--- src/rtl/t_ff_pkg.sv ---
// -----------------------------------------------------------------------------
// t_ff_pkg
// Shared definitions for the T flip-flop counter family.
//   - DIR_UP / DIR_DOWN : encodings of the 'up' direction input.
//   - word_t            : widest supported counter word (32 bits). Callers
//                         zero-extend their WIDTH-bit values into it and keep
//                         the low WIDTH bits of the result.
//   - clamp_val()       : min(d, max_val), the value a parallel load settles to.
//   - toggle_vec()      : T vector for one enabled count step from Q, direction
//                         and modulus, including the boundary (wrap or hold).
// -----------------------------------------------------------------------------
package t_ff_pkg;

   localparam logic DIR_UP   = 1'b1;
   localparam logic DIR_DOWN = 1'b0;

   localparam int unsigned MAX_W = 32;

   typedef logic [MAX_W-1:0] word_t;

   // Parallel-load target: anything above the modulus is pinned to MAX_VAL.
   function automatic word_t clamp_val(input word_t d, input word_t max_val);
      word_t r;
      if (d > max_val) begin
         r = max_val;
      end else begin
         r = d;
      end
      return r;
   endfunction

   // Toggle vector for an enabled count step.
   // Away from the boundary this is the classic ripple rule: bit i toggles when
   // all lower bits are 1 (up) or all lower bits are 0 (down). At the boundary
   // the vector either jumps to the opposite end (T = Q or T = MAX_VAL) or,
   // when saturating, is zero so the counter holds.
   // Out-of-range Q (> max_val) is not special-cased: it simply keeps rippling,
   // which rolls over naturally going up and re-enters the range going down.
   function automatic word_t toggle_vec(input word_t q,
                                        input logic  up,
                                        input word_t max_val,
                                        input logic  sat);
      word_t t;
      logic  run;
      t   = '0;
      run = 1'b1;
      if (up == DIR_UP) begin
         if (q == max_val) begin
            if (sat) begin
               t = '0;
            end else begin
               t = q;
            end
         end else begin
            for (int i = 0; i < MAX_W; i++) begin
               t[i] = run;
               run  = run & q[i];
            end
         end
      end else begin
         if (q == '0) begin
            if (sat) begin
               t = '0;
            end else begin
               t = max_val;
            end
         end else begin
            for (int i = 0; i < MAX_W; i++) begin
               t[i] = run;
               run  = run & ~q[i];
            end
         end
      end
      return t;
   endfunction

endpackage

--- src/rtl/t_ff_cell.sv ---
// -----------------------------------------------------------------------------
// t_ff_cell
// Single T flip-flop: Q toggles on each rising clk edge where T is 1.
// Storage only; all toggle decisions are made by the enclosing counter.
// Ports:
//   clk   in  rising-edge clock
//   rst   in  asynchronous active-high reset, forces Q=0
//   T     in  toggle enable
//   Q     out stored bit
//   Q_not out complement of Q
// -----------------------------------------------------------------------------
module t_ff_cell (
   input  logic clk,
   input  logic rst,
   input  logic T,
   output logic Q,
   output logic Q_not
);

   logic q_q;

   // Storage bit: next state is always Q XOR T.
   always_ff @(posedge clk or posedge rst) begin
      if (rst) begin
         q_q <= 1'b0;
      end else begin
         q_q <= q_q ^ T;
      end
   end

   assign Q     = q_q;
   assign Q_not = ~q_q;

endmodule

--- src/rtl/t_ff_counter.sv ---
// -----------------------------------------------------------------------------
// t_ff_counter
// Up/down modulo counter (0..MAX_VAL) built from WIDTH T flip-flop cells.
// The top computes the toggle vector; the cells only store bits.
//
// Parameters:
//   WIDTH   counter width, 1..32
//   MAX_VAL highest count value, 1..2**WIDTH-1
//
// Ports:
//   clk   in   rising-edge clock
//   rst   in   asynchronous active-high reset (Q=0, wrap=0)
//   en    in   count enable
//   up    in   direction, 1 = increment, 0 = decrement
//   load  in   synchronous parallel load (highest priority)
//   d     in   load value, clamped to MAX_VAL
//   Q     out  registered count
//   Q_not out  ~Q
//   tc    out  terminal count, combinational: en & (up ? Q==MAX_VAL : Q==0)
//   wrap  out  registered pulse, high the cycle after a wrap event
//
// Build option:
//   T_CNT_SAT_EN  when defined the counter saturates at the boundary instead
//                 of wrapping, and wrap stays 0.
// -----------------------------------------------------------------------------
module t_ff_counter
   import t_ff_pkg::*;
#(
   parameter int               WIDTH   = 8,
   parameter logic [WIDTH-1:0] MAX_VAL = {WIDTH{1'b1}}
) (
   input  logic             clk,
   input  logic             rst,
   input  logic             en,
   input  logic             up,
   input  logic             load,
   input  logic [WIDTH-1:0] d,
   output logic [WIDTH-1:0] Q,
   output logic [WIDTH-1:0] Q_not,
   output logic             tc,
   output logic             wrap
);

`ifdef T_CNT_SAT_EN
   localparam logic SAT_MODE = 1'b1;
`else
   localparam logic SAT_MODE = 1'b0;
`endif

   localparam word_t MAX_EXT = word_t'(MAX_VAL);

   logic [WIDTH-1:0] q_s;
   logic [WIDTH-1:0] q_not_s;
   logic [WIDTH-1:0] t_d;
   word_t            q_ext_s;
   word_t            clamp_full_s;
   word_t            tog_full_s;
   logic             at_top_s;
   logic             at_bot_s;
   logic             wrap_d;
   logic             wrap_q;
   logic             unused_hi_s;

   assign q_ext_s      = word_t'(q_s);
   assign clamp_full_s = clamp_val(word_t'(d), MAX_EXT);
   assign tog_full_s   = toggle_vec(q_ext_s, up, MAX_EXT, SAT_MODE);
   // Only the low WIDTH bits of the 32-bit helper results are meaningful.
   assign unused_hi_s  = ^{clamp_full_s, tog_full_s};

   assign at_top_s = (q_s == MAX_VAL);
   assign at_bot_s = (q_s == {WIDTH{1'b0}});

   // Toggle vector: load > count > hold. A load toggles exactly the bits
   // where Q differs from the clamped load value.
   always_comb begin
      t_d = {WIDTH{1'b0}};
      if (load) begin
         t_d = q_s ^ clamp_full_s[WIDTH-1:0];
      end else if (en) begin
         t_d = tog_full_s[WIDTH-1:0];
      end else begin
         t_d = {WIDTH{1'b0}};
      end
   end

   // Wrap event detection for the next-cycle pulse; never fires when saturating.
   always_comb begin
      wrap_d = 1'b0;
      if (load) begin
         wrap_d = 1'b0;
      end else if (en) begin
         if (up == DIR_UP) begin
            wrap_d = at_top_s & ~SAT_MODE;
         end else begin
            wrap_d = at_bot_s & ~SAT_MODE;
         end
      end else begin
         wrap_d = 1'b0;
      end
   end

   // Wrap pulse register.
   always_ff @(posedge clk or posedge rst) begin
      if (rst) begin
         wrap_q <= 1'b0;
      end else begin
         wrap_q <= wrap_d;
      end
   end

   for (genvar i = 0; i < WIDTH; i++) begin : g_cell
      t_ff_cell u_cell (
         .clk   (clk),
         .rst   (rst),
         .T     (t_d[i]),
         .Q     (q_s[i]),
         .Q_not (q_not_s[i])
      );
   end

   assign Q     = q_s;
   assign Q_not = q_not_s;
   assign tc    = en & ((up == DIR_UP) ? at_top_s : at_bot_s);
   assign wrap  = wrap_q;

endmodule
--- config.mk ---
export PLATFORM = asap7
export DESIGN_NAME = t_ff_counter
export DESIGN_NICKNAME = d
export VERILOG_FILES = /design/src/rtl/t_ff_pkg.sv /design/src/rtl/t_ff_cell.sv /design/src/rtl/t_ff_counter.sv
export SDC_FILE = /design/constraint.sdc
export NUM_CORES = 1
export LEC_CHECK = 0
export ABC_CLOCK_PERIOD_IN_PS = 350
export BUFFER_PORTS_ARGS = -buffer_cell BUFx2_ASAP7_75t_R
export CELL_PAD_IN_SITES_DETAIL_PLACEMENT = 0
export CELL_PAD_IN_SITES_GLOBAL_PLACEMENT = 1
export CORE_MARGIN = 1
export CORE_UTILIZATION = 42
export CORNER = BC
export DETAILED_ROUTE_END_ITERATION = 8
export HOLD_SLACK_MARGIN = 10.0
export PLACE_DENSITY = 0.85
export SKIP_LAST_GASP = 1
export SLEW_MARGIN = 20
export SYNTH_ARGS = -nofsm -noshare
export SYNTH_HDL_FRONTEND = slang
export SYNTH_SLANG_ARGS = --single-unit
--- constraint.sdc ---
# times in ps, capacitances in fF
create_clock -name clk -period 350 [get_ports clk]
set_input_delay 17.5 -clock clk [delete_from_list [all_inputs] [get_ports clk]]
set_output_delay 17.5 -clock clk [all_outputs]
set_load 3 [all_outputs]
* Yosys cells after proc, flatten, opt, wreduce, memory -nomap -nowiden
Index checks and enable logic that the tools add are counted.
** Word-level totals
- Input bits :: 13
- Output and inout bits :: 18
- Word-level logic and storage cells :: 50
- Bits in registers :: 9
** Operators by class
- Eq/ne operators :: 1
- Muxes and demuxes :: 8
- Reductions and logical operators :: 2
- Bitwise logic cells :: 30
** Operators by type and width (number)
- $mux W8 :: 5
- $logic_not A32 Y1 :: 1
- $and A1 B1 Y1 :: 13
- $eq A8 B8 Y1 const B :: 1
- $logic_not A8 Y1 :: 1
- $not A1 Y1 :: 8
- $xor A1 B1 Y1 :: 8
- $xor A8 B8 Y8 :: 1
- $mux W1 :: 3

* Depth between registers and ports, before layout
Gate-level depths: netlist of the first run.
- Depth after elaboration :: 12
- Depth in mapped cells :: 5
- Mapped depth without buffers :: 4

* Modules after synthesis
Synthesis of the first run repeated with hierarchy kept, for this count alone.
** Unflattened totals
- Cells, all modules :: 90
- Area total of the unflattened synthesis :: 11.052 um2
** By module, submodules not included
- t_ff_counter :: times used 1, cells each 50, sequential area each 0.379 um2, area an instance 5.570 um2
- t_ff_cell :: times used 8, cells each 5, sequential area each 0.379 um2, area an instance 0.685 um2

* Worst setup path before layout of the first run
No wires, ideal clock.
- Path type :: flip-flop to output port
- Start :: register g_cell[0].u_cell.q_q
- End :: output port tc
- Data required time :: 332.5 ps
- Stages on the path, launching flop included :: 6
- Arrival time :: 152.8 ps
- Setup slack :: 179.7 ps
- Path buffers :: 1
- Cells stage by stage :: DFFASRHQNx1 -> BUFx4f -> AND2x2 -> AND4x1 -> AND4x1 -> OA21x2
** Between the ends
- Longest elaborated chain between the ends :: 3
- Elaborated cells on any way between the ends :: 4
- Those cells by class :: eq/ne: 1; mux: 1; bitwise: 1; reduce/logical: 1
** RTL lines
- start: declaration :: line t_ff_cell.sv:20 : logic q_q;
- start signal: assignment :: line t_ff_cell.sv:27 : q_q <= q_q ^ T;
- $eq A8 B8 Y1 / $logic_not A8 Y1 (equally long branches) :: line t_ff_counter.sv:70, t_ff_counter.sv:71
- $mux W1 (*) :: line t_ff_counter.sv:123 : assign tc = en & ((up == DIR_UP) ? at_top_s : at_bot_s);
- $and A1 B1 Y1 (*) :: line t_ff_counter.sv:123
- end: declaration :: line t_ff_counter.sv:40 : output logic tc,
Mark *: on every way between the ends. The rest lies on a longest branch, timed or not.

* Worst setup path in the final report of the first run
Same ends and word-level chain as after synthesis.

==> results of run 1 <==
-- cell usage in the layout (no fill, tap or decap) --
cell / n
OR5x1: 1
OAI21x1: 3
OA221x2: 1
OR4x1: 2
AO21x1: 4
AOI22x1: 1
AOI221x1: 2
AOI211x1: 1
AO221x1: 1
AND2x2: 8
OA211x2: 3
AND3x1: 6
TIEHIx1: 9
AND4x1: 4
OA21x2: 3
AND5x1: 2
OR2x2: 2
BUFx2: 39
NAND2x1: 8
XNOR2x2: 2
XOR2x2: 1
DFFASRHQNx1: 9
AO31x2: 1
OR3x2: 2
INVx1: 15
OR3x1: 2
OR5x2: 1
NOR2x1: 3
-- power by group through the flow --
stage | logic (mW) | clock network (mW) | registers [mW]
finish | 0.0572 | 0.0290 | 0.0463
global route | 0.0598 | 0.0308 | 0.0470
CTS | 0.0573 | 0.0293 | 0.0464
detailed placement | 0.0562 | 0 | 0.0471
global placement | 0.0561 | 0 | 0.0467
floorplan | 0.0542 | 0 | 0.0436
-- layout make-up --
type                       count  area share, %
clock buffer                   4           1.88
inverter                      15           4.24
multi-input combinational     64           45.3
sequential                     9           22.0
tap                           40           7.53
tie                            9           2.54
timing repair buffer          35           16.5
-- worst min-delay path: stages --
cell and delay [ps]:
BUFx2 10, AND2x2 13, AO21x1 12
-- cells by family (layout without fill, tap and decap cells) --
group	Yosys count	after routing
flops	9	9
buf+inv	36	54
simple gates	41	41
xor+xnor	3	3
compound gates	20	20
other cells	1	9
-- routing by layer --
metal  track usage (%)  vias up  wire length [µm]
M1                   -      403                 -
M4                1.73       14                24
M7                   0        -                 0
M3                11.1       61               120
M5                2.79        0                12
M2                13.0      539                99
M6                   0        0                 0
-- worst paths after layout --
path                                            to                from  depth (start not counted)
worst max-delay path                            tc  g_cell[0].u_cell.Q                          5
worst min-delay path            g_cell[1].u_cell.Q                d[1]                          3
worst max register to register  g_cell[7].u_cell.Q  g_cell[3].u_cell.Q                          4
worst min register to register  g_cell[7].u_cell.Q  g_cell[7].u_cell.Q                          2
max in group asynchronous       g_cell[2].u_cell.Q                 rst                          3
min in group asynchronous                     wrap                 rst                          3
-- state kept, by name (all words and copies together), names as in the netlist --
name and cells:
g_cell.u_cell.Q 8, wrap 1
-- metrics by stage --
stage / power [mW] / cell area, µm² / utilization [%] / hold WS [ps]
floorplan: 0.0979 / 13.2 / - / 14.6
CTS: 0.133 / 15.4 / 52.3 / 10.5
global placement: 0.103 / 14.8 / 50.3 / 30.6
global route: 0.138 / 15.5 / 52.6 / 11.8
finish: 0.132 / 15.5 / 52.6 / 12.0
detailed placement: 0.103 / 14.8 / 50.3 / 30.9
==> summary.md, run 1 <==
| Metric | Value |
|---|---|
| Critical path cell sequence | `AND2x2 > AND4x1 > AND4x1 > OA21x2 > BUFx2` |
| Total setup buffers inserted after CTS | `0` |
| Largest net degree at the start of global routing | `15` |
| Synthesis Warnings | `1` |
| Final period utilization | `64.7%` |
| Setup WS post-layout | `124 ps` |
| Max Clk Rate | `4420 MHz` |
| Syn Inst Count | `110` |
| Vias in the first global route | `1020` |
| Io pins | `31` |
| Area growth from synthesis to layout | `21.0%` |
| H-Tree Depth | `1` |
| Fin. Hold Viols | `0` |
| Slew HR | `77.1%` |
| CP startpoint kind | `flop` |
| Cells after DPL | `167` |
| Most frequent cell after synthesis | `BUFx2` |
| Register Area | `3.41 µm²` |
| DRT antenna net count | `0` |
| Required @ worst endpoint | `333 ps` |
| Net Sw Frac | `40.3%` |
| Peak VDD IR | `3.12 mV` |
| Total GRT Usage | `5.81%` |
| Horiz. Die Dim | `7.52 µm` |
| Crit path max-delay family | `simple AND/OR/NAND/NOR gates` |
| Unrepaired setup endpoints after global routing | `false` |
| Root Driver | `BUFx2` |
| Crit-path max cell delay | `64 ps` |
| Post-Route Skew | `1.73 ps` |
| Initial Util | `43.5%` |
| Hold_buf cts | `4` |
| XOR/XNOR Fraction of Synth Area | `3.76%` |
| Fin nets | `150` |
| Clock-pin transition on the worst setup and hold timing paths | `13 ps` |
| Simple-Gate Fraction of Synth Area | `30.0%` |
| Die Y | `7.52 µm` |
| Post-synthesis async set-or-reset flop share | `100%` |
| Multi-input gate area | `7.01 µm²` |
| R2R Setup Slk | `168 ps` |
| Grt ovf | `0` |
| Compound-Gate Fraction of Synth Area | `21.1%` |
| Flop pwr share | `35.0%` |
| Largest area contributor in the netlist | `DFFASRHQNx1` |
| Prevailing post-synth register cell | `DFFASRHQNx1` |
| Status | `finished clean` |
| Yosys reg bits | `9` |
| Crit Path Category | `flop to output pin` |
| Core box area | `29.5 µm²` |
| Comb pwr share | `43.2%` |
| Slew @ Worst Pin | `73.4 ps` |
| DR DRC count | `0` |
| Power Internal | `79.1 µW` |
| Global-route wire length before repair | `434 µm` |
| Sequential area share after synthesis | `26.7%` |
| Most frequent cells after synthesis | `18 x BUFx2, 15 x INVx1, 9 x DFFASRHQNx1, 8 x AND2x2, 8 x NAND2x1` |
| Clock power share | `21.9%` |
| Max cap viols | `0` |
| Clock buffer count from CTS | `3` |
| Vias | `1017` |
| Max clock buf depth | `2` |
| Lkg Pwr | `8.13 nW` |
| WP data arrival | `209 ps` |
| Post-Syn Area per Cell | `0.116 µm²` |
| Dpl hpwl | `200 µm` |
| Resized cells post-CTS | `0` |
| Final setup viols | `0` |
| Min-Delay Path Class | `primary input to flop` |
| Share of the synthesized area in the top cell type | `26.7%` |
| Area of the mapped netlist | `12.8 µm²` |
| CTS tree | `built` |
| Routed WL per cell | `1.46 µm` |
| Fin. max-slew vios | `0` |
| Clk sinks | `9` |
| Synth top area cells | `DFFASRHQNx1 27%, BUFx2 10%, AND2x2 5.5%, NAND2x1 5.5%, INVx1 5.1%` |
| Die footprint | `56.6 µm²` |
| DR iter-0 viols | `27` |
| CP endpoint kind | `output pin` |
| Unique cell type count in the Yosys netlist | `31` |
| Largest family of logic cells by synthesized area | `simple AND/OR/NAND/NOR gates` |
| Place WS | `156 ps` |
| Fraction of layout cells with a size suffix above 1 | `46.3%` |
| Critical-path maximum fanout | `8` |
| IO buf count | `30` |
| DR pass1 iterations | `2` |
| Crit path buffers/inverters | `1` |
| Drt via density | `5.78` |
| NetSw | `53.4 µW` |
| Site Rows | `20` |
| Fillers | `162` |
| Drt total wl | `257 µm` |
| Setup TNS | `0 ps` |
| Cell Pwr Density | `8560 nW/µm²` |
| Crit path time final | `226 ps` |
| Adder-cell share of the synthesized area | `0%` |
| Antenna cells | `0` |
| Worst-skew pair later-pin latency | `29 ps` |
| Most common cell on crit path | `AND4x1` |
| Critical path's slowest cell | `DFFASRHQNx1` |
| Finished Layout Cells | `176` |
| GP Congestion | `0.482` |
(Power assumes the default switching activity.)
==> run 2: changes to the inputs <==
ABC_CLOCK_PERIOD_IN_PS = 230   (was 350)
CORE_UTILIZATION = 39   (was 42)
PLACE_DENSITY = 0.8   (was 0.85)
clock period = 230 ps   (was 350 ps; I/O delays follow)
==> summary.md, run 2 (synthesized netlist as in run 1, its figures left out) <==
| Metric | Value |
|---|---|
| H-Tree Depth | `1` |
| Vias in the first global route | `1035` |
| Most common cell after layout, fill and taps aside | `BUFx2` |
| Total GRT Usage | `5.85%` |
| Status | `finished clean` |
| Post-DP Area | `14.9 µm²` |
| Crit-path max cell delay | `64 ps` |
| Fraction of layout cells with a size suffix above 1 | `49.0%` |
| Net Sw Frac | `40.8%` |
| Min-Delay Path Class | `primary input to flop` |
| Most common cell on crit path | `AND4x1` |
| Initial Util | `41.8%` |
| Critical path's slowest cell | `DFFASRHQNx1` |
| Flop pwr share | `33.1%` |
| WL M3 | `134 µm` |
| Drt total wl | `276 µm` |
| NetSw | `84.9 µW` |
| WL M2 | `100 µm` |
| Die Y | `7.73 µm` |
| GP Congestion | `0.461` |
| Max Clk Rate | `4650 MHz` |
| Total setup buffers inserted after CTS | `0` |
| Worst-skew pair later-pin latency | `29 ps` |
| Slew @ Worst Pin | `74.1 ps` |
| Clock-pin transition on the worst setup and hold timing paths | `15 ps` |
| M4 wire length | `29 µm` |
| Routed WL per cell | `1.51 µm` |
| IO buf count | `30` |
| Power Internal | `123 µW` |
| Clock buffer count from CTS | `3` |
| Fin. max-slew vios | `0` |
| Overall power | `208 µW` |
| Grt ovf | `0` |
| Drt via density | `5.90` |
| Io pins | `31` |
| Dpl hpwl | `208 µm` |
| Area growth from synthesis to layout | `25.1%` |
| Vias | `1079` |
| Die footprint | `59.7 µm²` |
| Root Driver | `BUFx2` |
| Setup TNS | `0 ps` |
| Slew HR | `76.8%` |
| Global-route wire length before repair | `447 µm` |
| Largest net degree at the start of global routing | `15` |
| CP endpoint kind | `output pin` |
| Final setup viols | `0` |
| Antenna cells | `0` |
| DR DRC count | `0` |
| Commonest non-fill, non-tap cells in the layout | `45 x BUFx2, 15 x INVx1, 9 x DFFASRHQNx1, 9 x TIEHIx1` |
| Fin. Hold Viols | `0` |
| Lkg Pwr | `8.47 nW` |
| Cell Pwr Density | `13000 nW/µm²` |
| DRT antenna net count | `0` |
| Max FFs per register | `8` |
| Fillers | `183` |
| DR iter-0 viols | `23` |
| Unrepaired setup endpoints after global routing | `false` |
| Required @ worst endpoint | `219 ps` |
| Crit Path Category | `flop to output pin` |
| CP startpoint kind | `flop` |
| Max cap viols | `0` |
| Post-Route Skew | `1.44 ps` |
| Crit path time final | `215 ps` |
| Critical path cell sequence | `AND2x2 > AND4x1 > AND4x1 > OA21x2 > BUFx2` |
| Clk sinks | `9` |
| DR pass1 iterations | `5` |
| Comb pwr share | `44.6%` |
| Fin nets | `157` |
| Hold_buf cts | `11` |
| Horiz. Die Dim | `7.73 µm` |
| WP data arrival | `204 ps` |
| Peak VDD IR | `4.65 mV` |
| Resized cells post-CTS | `0` |
| Final period utilization | `93.6%` |
| Fin area | `16.0 µm²` |
| Critical-path maximum fanout | `9` |
| Max clock buf depth | `2` |
| Clock power share | `22.3%` |
| Site Rows | `20` |
| Core box area | `30.6 µm²` |
| CTS tree | `built` |
-- run 2: cell count changes in the layout (fill, tap and decap cells not counted) --
cell	previous run	this run
BUFx2	39	45
BUFx3	0	1
-- run 2: per-stage QoR --
stage	utilization, %	cells	hold slack, ps	setup WS [ps]
2_1_floorplan	-	118	8.64	63.3
6_report	52.3	183	11.8	14.8
4_1_cts	52.3	183	11.1	15.4
3_3_place_gp	48.7	168	25.0	50.6
5_1_grt	52.3	183	10.7	9.32
3_5_place_dp	48.7	168	24.7	48.5
-- run 2: final timing paths --
check | cells after the start | slack [ps] | start | end
hold reg to reg | 2 | 66 | g_cell[7].u_cell.Q | g_cell[7].u_cell.Q
setup reg to reg | 4 | 48 | g_cell[3].u_cell.Q | g_cell[7].u_cell.Q
min in group asynchronous | 4 | 18 | rst | wrap
hold / removal | 4 | 12 | d[3] | g_cell[3].u_cell.Q
setup / recovery | 5 | 15 | g_cell[3].u_cell.Q | tc
max in group asynchronous | 4 | 200 | rst | g_cell[3].u_cell.Q
-- run 2: power groups by stage --
stage	Sequential [mW]	Clock (mW)	Combinational, mW
2_1_floorplan	0.0664	0	0.0825
3_3_place_gp	0.0696	0	0.0881
3_5_place_dp	0.0703	0	0.0885
4_1_cts	0.0692	0.0464	0.0934
5_1_grt	0.0700	0.0490	0.0968
6_report	0.0689	0.0465	0.0928
-- run 2: routing by layer --
metal  part of all wire, %  GRT usage, %
M2                      36          11.5
M3                      49          12.0
M4                      11          2.66
M5                     4.3          2.36
M6                       0             0
M7                       0             0
-- run 2: cell type report --
class | instances | area, µm² | area share, %
multi-input cells | 64 | 7.01 | 43.8
repair buffers | 42 | 3.08 | 19.2
tie cells | 9 | 0.394 | 2.46
inverters | 15 | 0.656 | 4.10
clock buffers | 4 | 0.292 | 1.82
well taps | 40 | 1.17 | 7.29
flip-flops and latches | 9 | 3.41 | 21.3
-- run 2: worst max-delay path: cells and delay by family, from the launching register on --
kind,cells,cell delay [ps]
and+or+nand+nor,3,76
buffers and inverters,1,16
DFF,1,64
AOI/OAI and AO/OA,1,17
==> run 3: changes to the inputs <==
SETUP_SLACK_MARGIN = 50.0   (was not set)
==> summary.md, run 3 (synthesized netlist as in run 1, its figures left out) <==
| Metric | Value |
|---|---|
| Fin. Hold Viols | `0` |
| Crit Path Category | `flop to output pin` |
| CTS tree | `built` |
| Max cap viols | `0` |
| Cell Pwr Density | `12900 nW/µm²` |
| Setup TNS | `0 ps` |
| Slew @ Worst Pin | `73.7 ps` |
| CP startpoint kind | `flop` |
| WHS | `11.4 ps` |
| Die footprint | `59.7 µm²` |
| Vias in the first global route | `1119` |
| Status | `finished clean` |
| Total GRT Usage | `6.23%` |
| CP endpoint kind | `output pin` |
| Largest net degree at the start of global routing | `15` |
| Site Rows | `20` |
| Reg2reg path depth | `5` |
| Peak VDD IR | `4.98 mV` |
| Fraction of layout cells with a size suffix above 1 | `53.2%` |
| DR iter-0 viols | `22` |
| Lkg Pwr | `9.56 nW` |
| DR pass1 iterations | `2` |
| DR DRC count | `0` |
| FF-to-FF Start | `g_cell[3].u_cell.Q` |
| Final setup viols | `0` |
| Final period utilization | `84.3%` |
| R2R Path End | `g_cell[7].u_cell.Q` |
| Worst Setup SP | `g_cell[3].u_cell.Q` |
| Area growth from synthesis to layout | `34.5%` |
| CP endpoint | `tc` |
| Horiz. Die Dim | `7.73 µm` |
| Drt via density | `6.02` |
| Max clock buf depth | `2` |
| Global-route wire length before repair | `478 µm` |
| Worst-skew pair later-pin latency | `29 ps` |
| Min-Delay Path Class | `primary input to flop` |
| WP data arrival | `182 ps` |
| Antenna cells | `0` |
| H-Tree Depth | `1` |
| GP Congestion | `0.461` |
| Slew HR | `77.0%` |
| Initial Util | `41.8%` |
| Grt ovf | `0` |
| DRT antenna net count | `0` |
| Max FFs per register | `8` |
| Most common cell after layout, fill and taps aside | `BUFx2` |
| Commonest non-fill, non-tap cells in the layout | `44 x BUFx2, 15 x INVx1, 14 x BUFx3` |
| Max Clk Rate | `5160 MHz` |
| Dpl hpwl | `208 µm` |
| Crit path time final | `194 ps` |
| Fin. max-slew vios | `0` |
| Vias | `1179` |
| Core box area | `30.6 µm²` |
| IO buf count | `30` |
| Post-Route Skew | `1.53 ps` |
| Die Y | `7.73 µm` |
| Critical-path maximum fanout | `4` |
| Fin nets | `170` |
| Clk sinks | `9` |
| Clock-pin transition on the worst setup and hold timing paths | `15 ps` |
| R2R Setup Slk | `52 ps` |
| Clock buffer count from CTS | `3` |
| Root Driver | `BUFx2` |
| Required @ worst endpoint | `219 ps` |
| Unrepaired setup endpoints after global routing | `true` |
| Io pins | `31` |
| Routed WL per cell | `1.49 µm` |
| Drt total wl | `292 µm` |
-- run 3: cell types whose count changed in the layout (fill, tap and decap cells not counted), sizes merged --
cell and delta:
BUF +13
-- run 3: worst min path at each step --
stage	from	to	cells after the start
final	d[3]	g_cell[3].u_cell.Q	4
after global routing	d[3]	g_cell[3].u_cell.Q	4
after CTS	d[3]	g_cell[3].u_cell.Q	4
after detailed placement	rst	wrap	2
after global placement	rst	wrap	2
after floorplan	rst	g_cell[0].u_cell.Q	1
-- run 3: critical path, stage by stage (launching register included) --
cell and delay, ps:
DFFASRHQNx1 51, AND2x2 21, AND4x1 25, AND4x1 25, OA21x2 18, BUFx6f 13
-- run 3: stage by stage --
stage               worst slack [ps]  std cells  area (µm²)  total power [mW]  utilization, %
finish                          36.1        196        17.2             0.222            56.2
global route                    30.2        196        17.2             0.230            56.2
CTS                             37.7        194        17.0             0.221            55.7
detailed placement              48.5        168        14.9             0.159            48.7
global placement                50.6        168        14.9             0.158            48.7
floorplan                       63.3        118        13.2             0.149               -
-- run 3: timing repair --
item	in CTS	in global routing
hold endpoints to repair	16	0
setup endpoints to repair	2	2
gates resized for setup	2	0
gates cloned	0	0
setup buffers	11	2
hold buffers	11	0
pin swaps	5	4
-- run 3: report_power, final --
part | internal, mW | switching (mW) | total [mW] | leakage [nW]
Sequential | 0.0554 | 0.00908 | 0.0645 | 1.05
Clock | 0.0230 | 0.0229 | 0.0460 | 0.174
Combinational | 0.0561 | 0.0558 | 0.112 | 8.33
-- run 3: cell type report --
type / count / area [µm²]
Fill cell: 178 / 13.4
Multi-Input combinational cell: 64 / 7.01
Timing Repair Buffer: 55 / 4.29
Sequential cell: 9 / 3.41
Tap cell: 40 / 1.17
Inverter: 15 / 0.656
Tie cell: 9 / 0.394
Clock buffer: 4 / 0.292
-- run 3: metal layers --
layer  GRT usage [%]  wire length (µm)  up-vias
M2              12.2                98      632
M5              2.15                11        0
M7                 0                 0        -
M1                 -                 -      443
M6                 0                 0        0
M3              13.3               147       85
M4              2.66                35       19
